[src/rtl/axi_lite_master.sv]
// Single-outstanding AXI4-Lite master: a simple command/response port is
// translated into one AXI-Lite read or write, with a response-wait timeout.
module axi_lite_master #(
  parameter int C_M_AXI_ADDR_WIDTH = 32,
  parameter int C_M_AXI_DATA_WIDTH = 32,
  parameter int C_TIMEOUT_CYCLES   = 1024
) (
  input  logic                            m_axi_aclk,
  input  logic                            m_axi_aresetn,
  // command / response port
  input  logic                            cmd_valid,
  output logic                            cmd_ready,
  input  logic                            cmd_we,
  input  logic [C_M_AXI_ADDR_WIDTH-1:0]   cmd_addr,
  input  logic [C_M_AXI_DATA_WIDTH-1:0]   cmd_wdata,
  input  logic [C_M_AXI_DATA_WIDTH/8-1:0] cmd_wstrb,
  output logic                            rsp_valid,
  input  logic                            rsp_ready,
  output logic [C_M_AXI_DATA_WIDTH-1:0]   rsp_rdata,
  output logic [1:0]                      rsp_resp,
  // AXI-Lite master
  output logic [C_M_AXI_ADDR_WIDTH-1:0]   m_axi_awaddr,
  output logic                            m_axi_awvalid,
  input  logic                            m_axi_awready,
  output logic [C_M_AXI_DATA_WIDTH-1:0]   m_axi_wdata,
  output logic [C_M_AXI_DATA_WIDTH/8-1:0] m_axi_wstrb,
  output logic                            m_axi_wvalid,
  input  logic                            m_axi_wready,
  input  logic [1:0]                      m_axi_bresp,
  input  logic                            m_axi_bvalid,
  output logic                            m_axi_bready,
  output logic [C_M_AXI_ADDR_WIDTH-1:0]   m_axi_araddr,
  output logic                            m_axi_arvalid,
  input  logic                            m_axi_arready,
  input  logic [C_M_AXI_DATA_WIDTH-1:0]   m_axi_rdata,
  input  logic [1:0]                      m_axi_rresp,
  input  logic                            m_axi_rvalid,
  output logic                            m_axi_rready,
  // debug
  output logic [2:0]                      dbg_state_o
);
  // Handshakes: a transfer occurs on a rising edge where valid and ready are
  // both high; a valid, once raised, is held with stable payload until then.

  localparam int SW = C_M_AXI_DATA_WIDTH / 8;
  localparam int CW = (C_TIMEOUT_CYCLES > 1) ? $clog2(C_TIMEOUT_CYCLES) : 1;
  localparam bit TO_EN = (C_TIMEOUT_CYCLES > 0);
  localparam logic [CW-1:0] CNT_LAST = CW'((C_TIMEOUT_CYCLES > 0) ? C_TIMEOUT_CYCLES - 1 : 0);

  typedef enum logic [2:0] {
    S_IDLE, S_WRITE, S_WAIT_B, S_READ_A, S_WAIT_R, S_RSP, S_DRAIN
  } state_e;

  state_e                        state_q, state_d;
  logic [C_M_AXI_ADDR_WIDTH-1:0] addr_q, addr_d;
  logic [C_M_AXI_DATA_WIDTH-1:0] wdata_q, wdata_d;
  logic [SW-1:0]                 wstrb_q, wstrb_d;
  logic                          we_q, we_d;
  logic                          aw_done_q, aw_done_d;
  logic                          w_done_q, w_done_d;
  logic [C_M_AXI_DATA_WIDTH-1:0] rdata_q, rdata_d;
  logic [1:0]                    resp_q, resp_d;
  logic [CW-1:0]                 cnt_q, cnt_d;
  logic                          drain_q, drain_d;

  always_ff @(posedge m_axi_aclk or negedge m_axi_aresetn) begin
    if (!m_axi_aresetn) begin
      state_q   <= S_IDLE;
      addr_q    <= '0;
      wdata_q   <= '0;
      wstrb_q   <= '0;
      we_q      <= 1'b0;
      aw_done_q <= 1'b0;
      w_done_q  <= 1'b0;
      rdata_q   <= '0;
      resp_q    <= 2'b00;
      cnt_q     <= '0;
      drain_q   <= 1'b0;
    end else begin
      state_q   <= state_d;
      addr_q    <= addr_d;
      wdata_q   <= wdata_d;
      wstrb_q   <= wstrb_d;
      we_q      <= we_d;
      aw_done_q <= aw_done_d;
      w_done_q  <= w_done_d;
      rdata_q   <= rdata_d;
      resp_q    <= resp_d;
      cnt_q     <= cnt_d;
      drain_q   <= drain_d;
    end
  end

  always_comb begin
    state_d   = state_q;
    addr_d    = addr_q;
    wdata_d   = wdata_q;
    wstrb_d   = wstrb_q;
    we_d      = we_q;
    aw_done_d = aw_done_q;
    w_done_d  = w_done_q;
    rdata_d   = rdata_q;
    resp_d    = resp_q;
    cnt_d     = cnt_q;
    drain_d   = drain_q;

    cmd_ready     = 1'b0;
    rsp_valid     = 1'b0;
    m_axi_awvalid = 1'b0;
    m_axi_wvalid  = 1'b0;
    m_axi_bready  = 1'b0;
    m_axi_arvalid = 1'b0;
    m_axi_rready  = 1'b0;

    unique case (state_q)
      S_IDLE: begin
        // gated so every ready/valid output reads 0 while reset is held
        cmd_ready = m_axi_aresetn;
        if (cmd_valid) begin
          addr_d    = cmd_addr;
          wdata_d   = cmd_wdata;
          wstrb_d   = cmd_wstrb;
          we_d      = cmd_we;
          aw_done_d = 1'b0;
          w_done_d  = 1'b0;
          state_d   = cmd_we ? S_WRITE : S_READ_A;
        end
      end
      S_WRITE: begin
        m_axi_awvalid = !aw_done_q;
        m_axi_wvalid  = !w_done_q;
        aw_done_d     = aw_done_q | (m_axi_awvalid & m_axi_awready);
        w_done_d      = w_done_q  | (m_axi_wvalid  & m_axi_wready);
        if (aw_done_d && w_done_d) begin
          cnt_d   = '0;
          state_d = S_WAIT_B;
        end
      end
      S_WAIT_B: begin
        m_axi_bready = 1'b1;
        // a response in the expiry cycle still completes normally
        if (m_axi_bvalid) begin
          resp_d  = m_axi_bresp;
          rdata_d = '0;
          state_d = S_RSP;
        end else if (TO_EN && cnt_q == CNT_LAST) begin
          resp_d  = 2'b11;
          rdata_d = '0;
          drain_d = 1'b1;
          state_d = S_RSP;
        end else begin
          cnt_d = cnt_q + 1'b1;
        end
      end
      S_READ_A: begin
        m_axi_arvalid = 1'b1;
        if (m_axi_arready) begin
          cnt_d   = '0;
          state_d = S_WAIT_R;
        end
      end
      S_WAIT_R: begin
        m_axi_rready = 1'b1;
        if (m_axi_rvalid) begin
          resp_d  = m_axi_rresp;
          rdata_d = m_axi_rdata;
          state_d = S_RSP;
        end else if (TO_EN && cnt_q == CNT_LAST) begin
          resp_d  = 2'b11;
          rdata_d = '0;
          drain_d = 1'b1;
          state_d = S_RSP;
        end else begin
          cnt_d = cnt_q + 1'b1;
        end
      end
      S_RSP: begin
        rsp_valid = 1'b1;
        if (rsp_ready) state_d = drain_q ? S_DRAIN : S_IDLE;
      end
      S_DRAIN: begin
        // swallow the late response of a timed-out transaction
        m_axi_bready = we_q;
        m_axi_rready = !we_q;
        if ((we_q && m_axi_bvalid) || (!we_q && m_axi_rvalid)) begin
          drain_d = 1'b0;
          state_d = S_IDLE;
        end
      end
      default: state_d = S_IDLE;
    endcase
  end

  assign m_axi_awaddr = addr_q;
  assign m_axi_araddr = addr_q;
  assign m_axi_wdata  = wdata_q;
  assign m_axi_wstrb  = wstrb_q;
  assign rsp_rdata    = rdata_q;
  assign rsp_resp     = resp_q;
  assign dbg_state_o  = state_q;

endmodule

[config.mk]
export PLATFORM = asap7
export DESIGN_NAME = axi_lite_master
export DESIGN_NICKNAME = d
export VERILOG_FILES = /design/src/rtl/axi_lite_master.sv
export SDC_FILE = /design/constraint.sdc
export NUM_CORES = 1
export LEC_CHECK = 0
export BUFFER_PORTS_ARGS = -buffer_cell BUFx2_ASAP7_75t_R
export CAP_MARGIN = 20
export CORE_ASPECT_RATIO = 1.5
export CORE_MARGIN = 1.5
export CORE_UTILIZATION = 54
export CORNER = TC
export DETAILED_ROUTE_END_ITERATION = 10
export GPL_TIMING_DRIVEN = 1
export HOLD_SLACK_MARGIN = 15.0
export MAX_ROUTING_LAYER = M5
export PLACE_DENSITY = 0.87
export REMOVE_ABC_BUFFERS = 1
export SLEW_MARGIN = 25
export SYNTH_ARGS = -nofsm -noshare
export SYNTH_HDL_FRONTEND = slang
export SYNTH_SLANG_ARGS = --single-unit
export TNS_END_PERCENT = 50
[constraint.sdc]
# times in ps, capacitances in fF
create_clock -name m_axi_aclk -period 585 [get_ports m_axi_aclk]
set_input_delay 146.25 -clock m_axi_aclk [delete_from_list [all_inputs] [get_ports m_axi_aclk]]
set_output_delay 146.25 -clock m_axi_aclk [all_outputs]
set_load 3 [all_outputs]
---- Word-level counts from Yosys, hierarchy flattened ----
Cells that the tools add are included.
storage, ports and cells
  register bits after elaboration ......... 119
  input port bits ......................... 114
operators by class
  add/subtract/negate cells ............... 1
  reductions and logical operators ........ 17
  equal/unequal tests ..................... 14
  multiplexer cells ....................... 40
  bitwise gates (word level) .............. 4
operators by type and width
  kind                                                                    count
  32-bit 2-to-1 mux                                                       3
  32-bit case mux with 2 select lines                                     1
  10-bit 2-to-1 mux                                                       5
  10-bit case mux with 4 select lines                                     1
  3-bit 2-to-1 mux                                                        9
  3-bit case mux with 7 select lines                                      1
  2-bit != test (second input constant)                                   7
  10-bit by 1-bit adder with 10-bit output (second input constant)        1
  10-bit equality test (second input constant)                            1
  1-bit 2-to-1 mux                                                        10
  5-bit AND reduction                                                     2
  3-bit equality test (second input constant)                             3
  2-bit 2-to-1 mux                                                        4
  1-bit case mux with 2 select lines                                      4
  3-bit by 2-bit equality test with 1-bit output (second input constant)  2
  2-bit case mux with 2 select lines                                      1
  2-bit AND reduction                                                     2
  4-bit AND reduction                                                     1
  2-bit nonzero test                                                      2
  4-bit nonzero test                                                      1
  3-bit by 1-bit equality test with 1-bit output (second input constant)  1
  1-bit logical AND                                                       3
  1-bit zero test                                                         3
  3-bit zero test                                                         1
  other kinds (5)                                                         7

---- Logic depth before layout (Yosys ltp) ----
Gate-level depths: netlist of run 1.
  word-level depth ........................ 6
  depth in mapped cells ................... 8
  gate-level depth less buffers ........... 5

---- Worst setup path after synthesis of run 1 ----
Ideal clock, no wire load.
  path kind ............................... reg2out
  start point ............................. reg state_q[0], in the netlist dbg_state_o[0]
  end point ............................... out m_axi_awvalid
  arrival time ............................ 216.2 ps
  required time ........................... 438.8 ps
  buffers on the path ..................... 1
  cell stages (with the launch flop) ...... 5
  setup slack ............................. 222.5 ps
  cell sequence ........................... DFFASRHQNx1 BUFx2 INVx1 AND3x1 AND2x2
on the way
  cells in the longest elaborated chain, start to end .. 2
RTL lines
  what                                            line  RTL
  start: declaration                              54    state_e state_q, state_d;
  start signal: assignment                        80    state_q <= state_d;
  3-bit by 1-bit equality test with 1-bit output  115   unique case (state_q)
  1-bit 2-to-1 mux                                115
  end: declaration                                23    output logic m_axi_awvalid,
Every way passes these cells.

---- Worst setup path after layout of run 1 ----
  start point ............................. reg state_q[1], in the netlist dbg_state_o[1]
  end point ............................... out m_axi_bready
on the way
  cells in the longest elaborated chain, start to end .. 2
  elaborated cells on any way between the ends .. 3
  those cells by class .................... 2 x eq/ne; 1 x mux
RTL lines
  what                                                                                          line  RTL
  3-bit equality test / 3-bit by 2-bit equality test with 1-bit output (equally long branches)  115
  1-bit case mux with 2 select lines *                                                          115
  end: declaration                                                                              31    output logic m_axi_bready,
Every way passes the cells marked *; elsewhere a longest branch is shown, timed or not.

==> run_results.csv, run 1 <==
group,metric,value,unit
sta,worst_pin_slew,270,ps
finish,final_cells,1055,
sta,setup_ws,92.3,ps
clock_network,clk_pin_slew,15,ps
detailed_routing,drt_first_pass_iters,4,
floorplan,start_util,0.550,
clock_network,cts_made_buffers,17,
synth,syn_inst,591,
synth,synth-seq-cells,119,
setup_path,worstRegToRegCells,4,
detailed_routing,drt_wl_total,2080,microns
finish,area_growth,34.2,%
floorplan,die-area,242,sq um
detailed_routing,via_count,6556,
setup_path,crit_path_max_incr_delay,118,ps
clock_network,cts_sinks,119,
finish,layout_commonest_cell,"BUFx2",
finish,seqCellArea,45.1,sq um
pwr,powerDensity,12300,nW/um^2
placed_design,placed_cells,1023,
finish,layout_common_cells,"BUFx2, INVx1, DFFASRHQNx1, TIEHIx1, AO21x1",
placed_design,hpwlAfterDp,1590,microns
sta,period_needed,493,ps
setup_path,r2r_slack,199,ps
detailed_routing,drt-m2-wl,698,microns
synth,synth_area,84.5,sq um
detailed_routing,wl_m4,214,microns
pwr,max-vdd-ir-drop,5460,uV
synth,ys_seq_area_frac,0.534,
placed_design,dpl_worst_slack,178,ps
detailed_routing,drc,0,
setup_path,startpoint_type,"flip-flop",
clock_network,hold_buffers,0,
pwr,power.leakage,74.1,nW
grt,gr-total-overflow,0,
synth,synthFlopType,"DFFASRHQNx1",
clock_network,clock_path_buffers,2,
clock_network,htreeDepth,4,
detailed_routing,drt_iter0_drc,174,
detailed_routing,wl_per_cell,1.97,microns
clock_network,cts_tree,"done",
synth,synth.area.top_cells,"DFFASRHQNx1, AO21x1, NOR2x1",
hold_path,min_from,"drain_q",
detailed_routing,vias_per_cell,6.21,
pwr,p_total,1.40,mW
clock_network,post-cts-setup-buffer-count,0,
finish,finish.instance_area,113,sq um
synth,yosys.area.top_type,"DFFASRHQNx1",
clock_network,cts_resized,0,
sta,timing_max_transition_violations_final,0,
clock_network,insertion_delay,86,ps
floorplan,dieWidth,13.2,microns
floorplan,die_h,18.3,microns
finish,nFillCells,738,
synth,yosysUniqueCellTypes,35,
sta,holdWs,66.1,ps
floorplan,core-area,153,sq um
finish,layout-drive-gt1-share,0.376,
finish,post-route-util,0.739,
floorplan,ioPinCount,258,
finish,n_antenna_cell,0,
hold_path,hold_class,"reg -> reg",
status,status,"finished, final reports clean",
setup_path,crit_slowest_cell,"DFFASRHQNx1",
sta,setup_viol,0,
sta,max_slew_margin,0.155,
synth,avgSynthCellArea,0.143,sq um
grt,grt_pass1_vias,6232,
synth,synth-async-reset-ratio,1.00,
finish,nNetsFinal,1044,
sta,fin_skew,10.4,ps
setup_path,timing.rr.start,"dbg_state_o[1]",
sta,rsz0062_at_grt,"no",
setup_path,reg2reg_to,"m_axi_wdata[27]",
detailed_routing,ant_nets,0,
placed_design,port_buffers,257,
sta,fin_crit_sh,0.842,
setup_path,arrival,346,ps
finish,multiInputGateArea,29.0,sq um
setup_path,crit_path_max_fanout,17,
hold_path,min_to,"drain_q",
grt,grt_pass1_wl,3200,microns
hold_path,holdPathStages,1,
synth,yosysWarnings,1,
clock_network,root_buffer,"BUFx4",
sta,finalSetupTns,0,ps
grt,track_usage,0.133,
setup_path,path_class,"reg -> out",
setup_path,required,439,ps
floorplan,num_rows,56,
synth,synth_top_area_frac,0.534,
sta,hold_viol,0,
run,maxCapViolations,0,
sta,max_freq,2.03,GHz
setup_path,end_kind,"primary output",
placed_design,placed_area,108,sq um
grt,grt_max_degree,120,
detailed_routing,top_layer,"M5",
detailed_routing,wl_m3,944,microns
placed_design,routabilityCongestion,0.606,
setup_path,cp_cell_sequence,"INVx1 -> OA211x2 -> BUFx2",
## synthesized netlist by cell type (all sizes together), types with 3 or more instances
library cell	number
OAI21	4
AO22	32
OA21	6
AND2	6
NAND2	8
OR3	8
AO21	83
AND3	12
OA211	3
AO221	8
NOR2	79
DFFASRHQN	119
AO32	3
BUF	63
OR2	4
AND4	11
INV	124
## area by class of cell
| cell class | instances | share of cell area |
|---|---|---|
| tie | 119 | 0.0459 |
| inverter | 124 | 0.0478 |
| timing repair buffer | 265 | 0.173 |
| multi-input combinational | 284 | 0.256 |
| sequential | 119 | 0.398 |
| tap | 112 | 0.0288 |
| clock buffer | 19 | 0.0330 |
| clock inverter | 13 | 0.0176 |
## metal layers
layer  vias up  track usage
M3         536        0.191
M2        3431        0.208
M5           0       0.0715
M4         166       0.0374
M6           0            -
M7           -            -
M1        2423            -
## flip-flops by register name (all words and copies together) (netlist names)
register	cells
rsp_resp	2
m_axi_wstrb	4
m_axi_araddr	32
rsp_rdata	32
w_done_q	1
aw_done_q	1
drain_q	1
cnt_q	10
we_q	1
dbg_state_o	3
m_axi_wdata	32
## where the power goes
| group | total (mW) | leakage [nW] | internal (mW) | switching [mW] |
|---|---|---|---|---|
| clock | 0.266 | 7.29 | 0.146 | 0.120 |
| combinational | 0.691 | 47.2 | 0.300 | 0.390 |
| sequential | 0.438 | 19.6 | 0.365 | 0.0735 |
## worst max-delay path: cells and delay by family, from the launching register on
kind / cells / cell delay, ps
DFF: 1 / 118
buffers and inverters: 2 / 87
AOI/OAI and AO/OA: 1 / 57
## worst max path at each step
| stage | from | end | slack (ps) | cells past startpoint |
|---|---|---|---|---|
| 6_report | dbg_state_o[1] | m_axi_bready | 92 | 3 |
| 3_3_place_gp | cmd_valid | m_axi_wdata[25] | 185 | 5 |
| 4_1_cts | dbg_state_o[1] | m_axi_bready | 96 | 3 |
| 5_1_grt | dbg_state_o[1] | m_axi_bready | 83 | 3 |
| 3_5_place_dp | cmd_valid | m_axi_wdata[27] | 178 | 5 |
| 2_1_floorplan | cmd_valid | m_axi_araddr[0] | -147 | 3 |
## cells by family (layout without fill, tap and decap cells)
logic type | after synthesis | after routing | share of synthesized area
buffers and inverters | 187 | 421 | 0.122
AO/OA/AOI/OAI | 149 | 149 | 0.198
AND/OR/NAND/NOR | 133 | 133 | 0.142
flip-flops | 119 | 119 | 0.534
adder cells (fa/ha/maj) | 1 | 1 | 0.00155
other | 1 | 119 | 0.000518
XOR/XNOR | 1 | 1 | 0.00190
No activity file was read; power rests on OpenSTA's default activity.
==> inputs of run 2 (changes only) <==
--- a/config.mk
+++ b/config.mk
@@ -5,17 +5,18 @@
 export SDC_FILE = /design/constraint.sdc
 export NUM_CORES = 1
 export LEC_CHECK = 0
+export ABC_AREA = 1
 export BUFFER_PORTS_ARGS = -buffer_cell BUFx2_ASAP7_75t_R
 export CAP_MARGIN = 20
 export CORE_ASPECT_RATIO = 1.5
 export CORE_MARGIN = 1.5
-export CORE_UTILIZATION = 54
+export CORE_UTILIZATION = 51
 export CORNER = TC
 export DETAILED_ROUTE_END_ITERATION = 10
 export GPL_TIMING_DRIVEN = 1
 export HOLD_SLACK_MARGIN = 15.0
 export MAX_ROUTING_LAYER = M5
-export PLACE_DENSITY = 0.87
+export PLACE_DENSITY = 0.82
 export REMOVE_ABC_BUFFERS = 1
 export SLEW_MARGIN = 25
 export SYNTH_ARGS = -nofsm -noshare
==> constraint.sdc (replaced) <==
# times in ps, capacitances in fF
create_clock -name m_axi_aclk -period 460 [get_ports m_axi_aclk]
set_input_delay 115 -clock m_axi_aclk [delete_from_list [all_inputs] [get_ports m_axi_aclk]]
set_output_delay 115 -clock m_axi_aclk [all_outputs]
set_load 3 [all_outputs]
==> run_results.csv, run 2 <==
group,metric,value,unit
clock_network,post-cts-setup-buffer-count,0,
finish,nNetsFinal,1107,
sta,rsz0062_at_grt,"no",
clock_network,cts_sinks,119,
synth,yosys.area.top_type,"DFFASRHQNx1",
synth,synthFlopType,"DFFASRHQNx1",
sta,period_needed,431,ps
sta,max_slew_margin,0.342,
finish,layout_common_cells,"BUFx2, INVx1, DFFASRHQNx1, TIEHIx1, AO21x1",
clock_network,htreeDepth,4,
synth,ys_seq_area_frac,0.503,
setup_path,end_kind,"primary output",
placed_design,routabilityCongestion,0.620,
floorplan,start_util,0.522,
clock_network,clk_pin_slew,16,ps
sta,fin_skew,5.57,ps
setup_path,path_class,"reg -> out",
setup_path,arrival,316,ps
synth,synth-seq-cells,119,
synth,synth.area.top_cells,"DFFASRHQNx1, OAI21x1, AO21x1",
detailed_routing,vias_per_cell,6.07,
synth,yosysWarnings,1,
grt,grt_pass1_wl,3330,microns
clock_network,cts_made_buffers,17,
detailed_routing,top_layer,"M5",
detailed_routing,drc,0,
setup_path,startpoint_type,"flip-flop",
hold_path,hold_class,"in -> reg",
clock_network,cts_tree,"done",
detailed_routing,drt_wl_total,2160,microns
floorplan,core-area,172,sq um
run,maxCapViolations,0,
placed_design,hpwlAfterDp,1670,microns
grt,grt_pass1_vias,6513,
detailed_routing,wl_per_cell,1.92,microns
sta,hold_viol,0,
finish,post-route-util,0.688,
pwr,power.leakage,83.3,nW
floorplan,die_h,19.2,microns
finish,final_cells,1124,
detailed_routing,ant_nets,0,
grt,grt_max_degree,120,
grt,gr-total-overflow,0,
sta,setup_viol,0,
pwr,max-vdd-ir-drop,6060,uV
setup_path,required,345,ps
synth,avgSynthCellArea,0.137,sq um
placed_design,port_buffers,257,
detailed_routing,wl_m3,954,microns
finish,area_growth,31.9,%
clock_network,clock_path_buffers,2,
floorplan,dieWidth,13.8,microns
sta,worst_pin_slew,211,ps
clock_network,root_buffer,"BUFx4",
floorplan,ioPinCount,258,
placed_design,placed_area,113,sq um
clock_network,insertion_delay,83,ps
synth,synth_area,89.8,sq um
finish,finish.instance_area,118,sq um
pwr,powerDensity,15300,nW/um^2
floorplan,num_rows,59,
sta,fin_crit_sh,0.937,
status,status,"finished, final reports clean",
synth,syn_inst,654,
detailed_routing,via_count,6818,
grt,track_usage,0.128,
finish,layout_commonest_cell,"BUFx2",
synth,yosysMostFrequentCell,"INVx1",
detailed_routing,drt_first_pass_iters,4,
finish,layout-drive-gt1-share,0.326,
sta,timing_max_transition_violations_final,0,
synth,synth-async-reset-ratio,1.00,
sta,max_freq,2.32,GHz
clock_network,hold_buffers,0,
pwr,p_total,1.81,mW
finish,n_antenna_cell,0,
synth,synth_common_cells,"INVx1, DFFASRHQNx1, AO21x1, AND3x1, OAI21x1",
detailed_routing,drt-m2-wl,688,microns
synth,yosysUniqueCellTypes,31,
detailed_routing,drt_iter0_drc,146,
synth,synth_top_area_frac,0.503,
placed_design,placed_cells,1092,
clock_network,cts_resized,0,
detailed_routing,wl_m4,291,microns
setup_path,crit_path_max_fanout,6,
floorplan,die-area,266,sq um
==> run 2: cell types whose count changed after synthesis, sizes merged, moves of 6 or more <==
cell	change
AO22	-32
OAI21	+56
AND3	+63
INV	+7
NAND2	+51
OR3	-6
AOI21	+11
AND4	-10
AO221	-8
AO21	-6
NOR2	-50
==> run 2: layout make-up <==
cell class / instances / area (sq um)
clock buffers: 21 / 4.05
inverters: 131 / 5.86
tie cells: 119 / 5.21
multi-input cells: 339 / 33.6
clock inverters: 11 / 1.27
fillers: 920 / 53.7
well taps: 118 / 3.44
flip-flops and latches: 119 / 45.1
repair buffers: 266 / 19.8
==> run 2: metrics by stage <==
step | hold slack (ps) | setup TNS (ps) | worst slack, ps
detailed placement | 56.5 | 0 | 98.7
CTS | 51.4 | 0 | 27.1
global route | 48.6 | 0 | 16.0
finish | 53.0 | 0 | 28.8
global placement | 56.3 | 0 | 105
floorplan | 54.8 | -14569 | -171
==> run 2: path summary, 6_finish.rpt <==
check                           endpoint  slack, ps  cells past startpoint       startpoint
min                        rsp_rdata[22]         53                      3  m_axi_rdata[22]
max reg2reg                     cnt_q[0]         99                      7   dbg_state_o[1]
max                         m_axi_rready         29                      6   dbg_state_o[0]
max in group asynchronous       cnt_q[8]        324                      2    m_axi_aresetn
min reg2reg                rsp_rdata[11]         56                      1    rsp_rdata[11]
min in group asynchronous  rsp_rdata[16]         56                      2    m_axi_aresetn
==> run 2: critical path, stage by stage, from the launching register on <==
cell and delay [ps]:
DFFASRHQNx1 89, INVx2 36, NOR2x2 22, NAND2x1 23
INVx1 14, AO21x1 23, BUFx2 24
==> run 2: cell families after synthesis <==
logic type,share of synthesized area
buf+inv,0.123
simple gates,0.184
compound gates,0.184
flops,0.503
xor+xnor,0.00715
other cells,0.000487
==> run 2: per-layer routing <==
metal / track usage / up-vias
M1: - / 2586
M2: 0.194 / 3528
M3: 0.174 / 540
M4: 0.0582 / 164
M5: 0.0658 / 0
M6: - / 0
M7: - / -
==> run 2: power by group <==
part	internal, mW	switching, mW
Combinational	0.344	0.578
Clock	0.194	0.143
Sequential	0.473	0.0745
Total	1.01	0.796
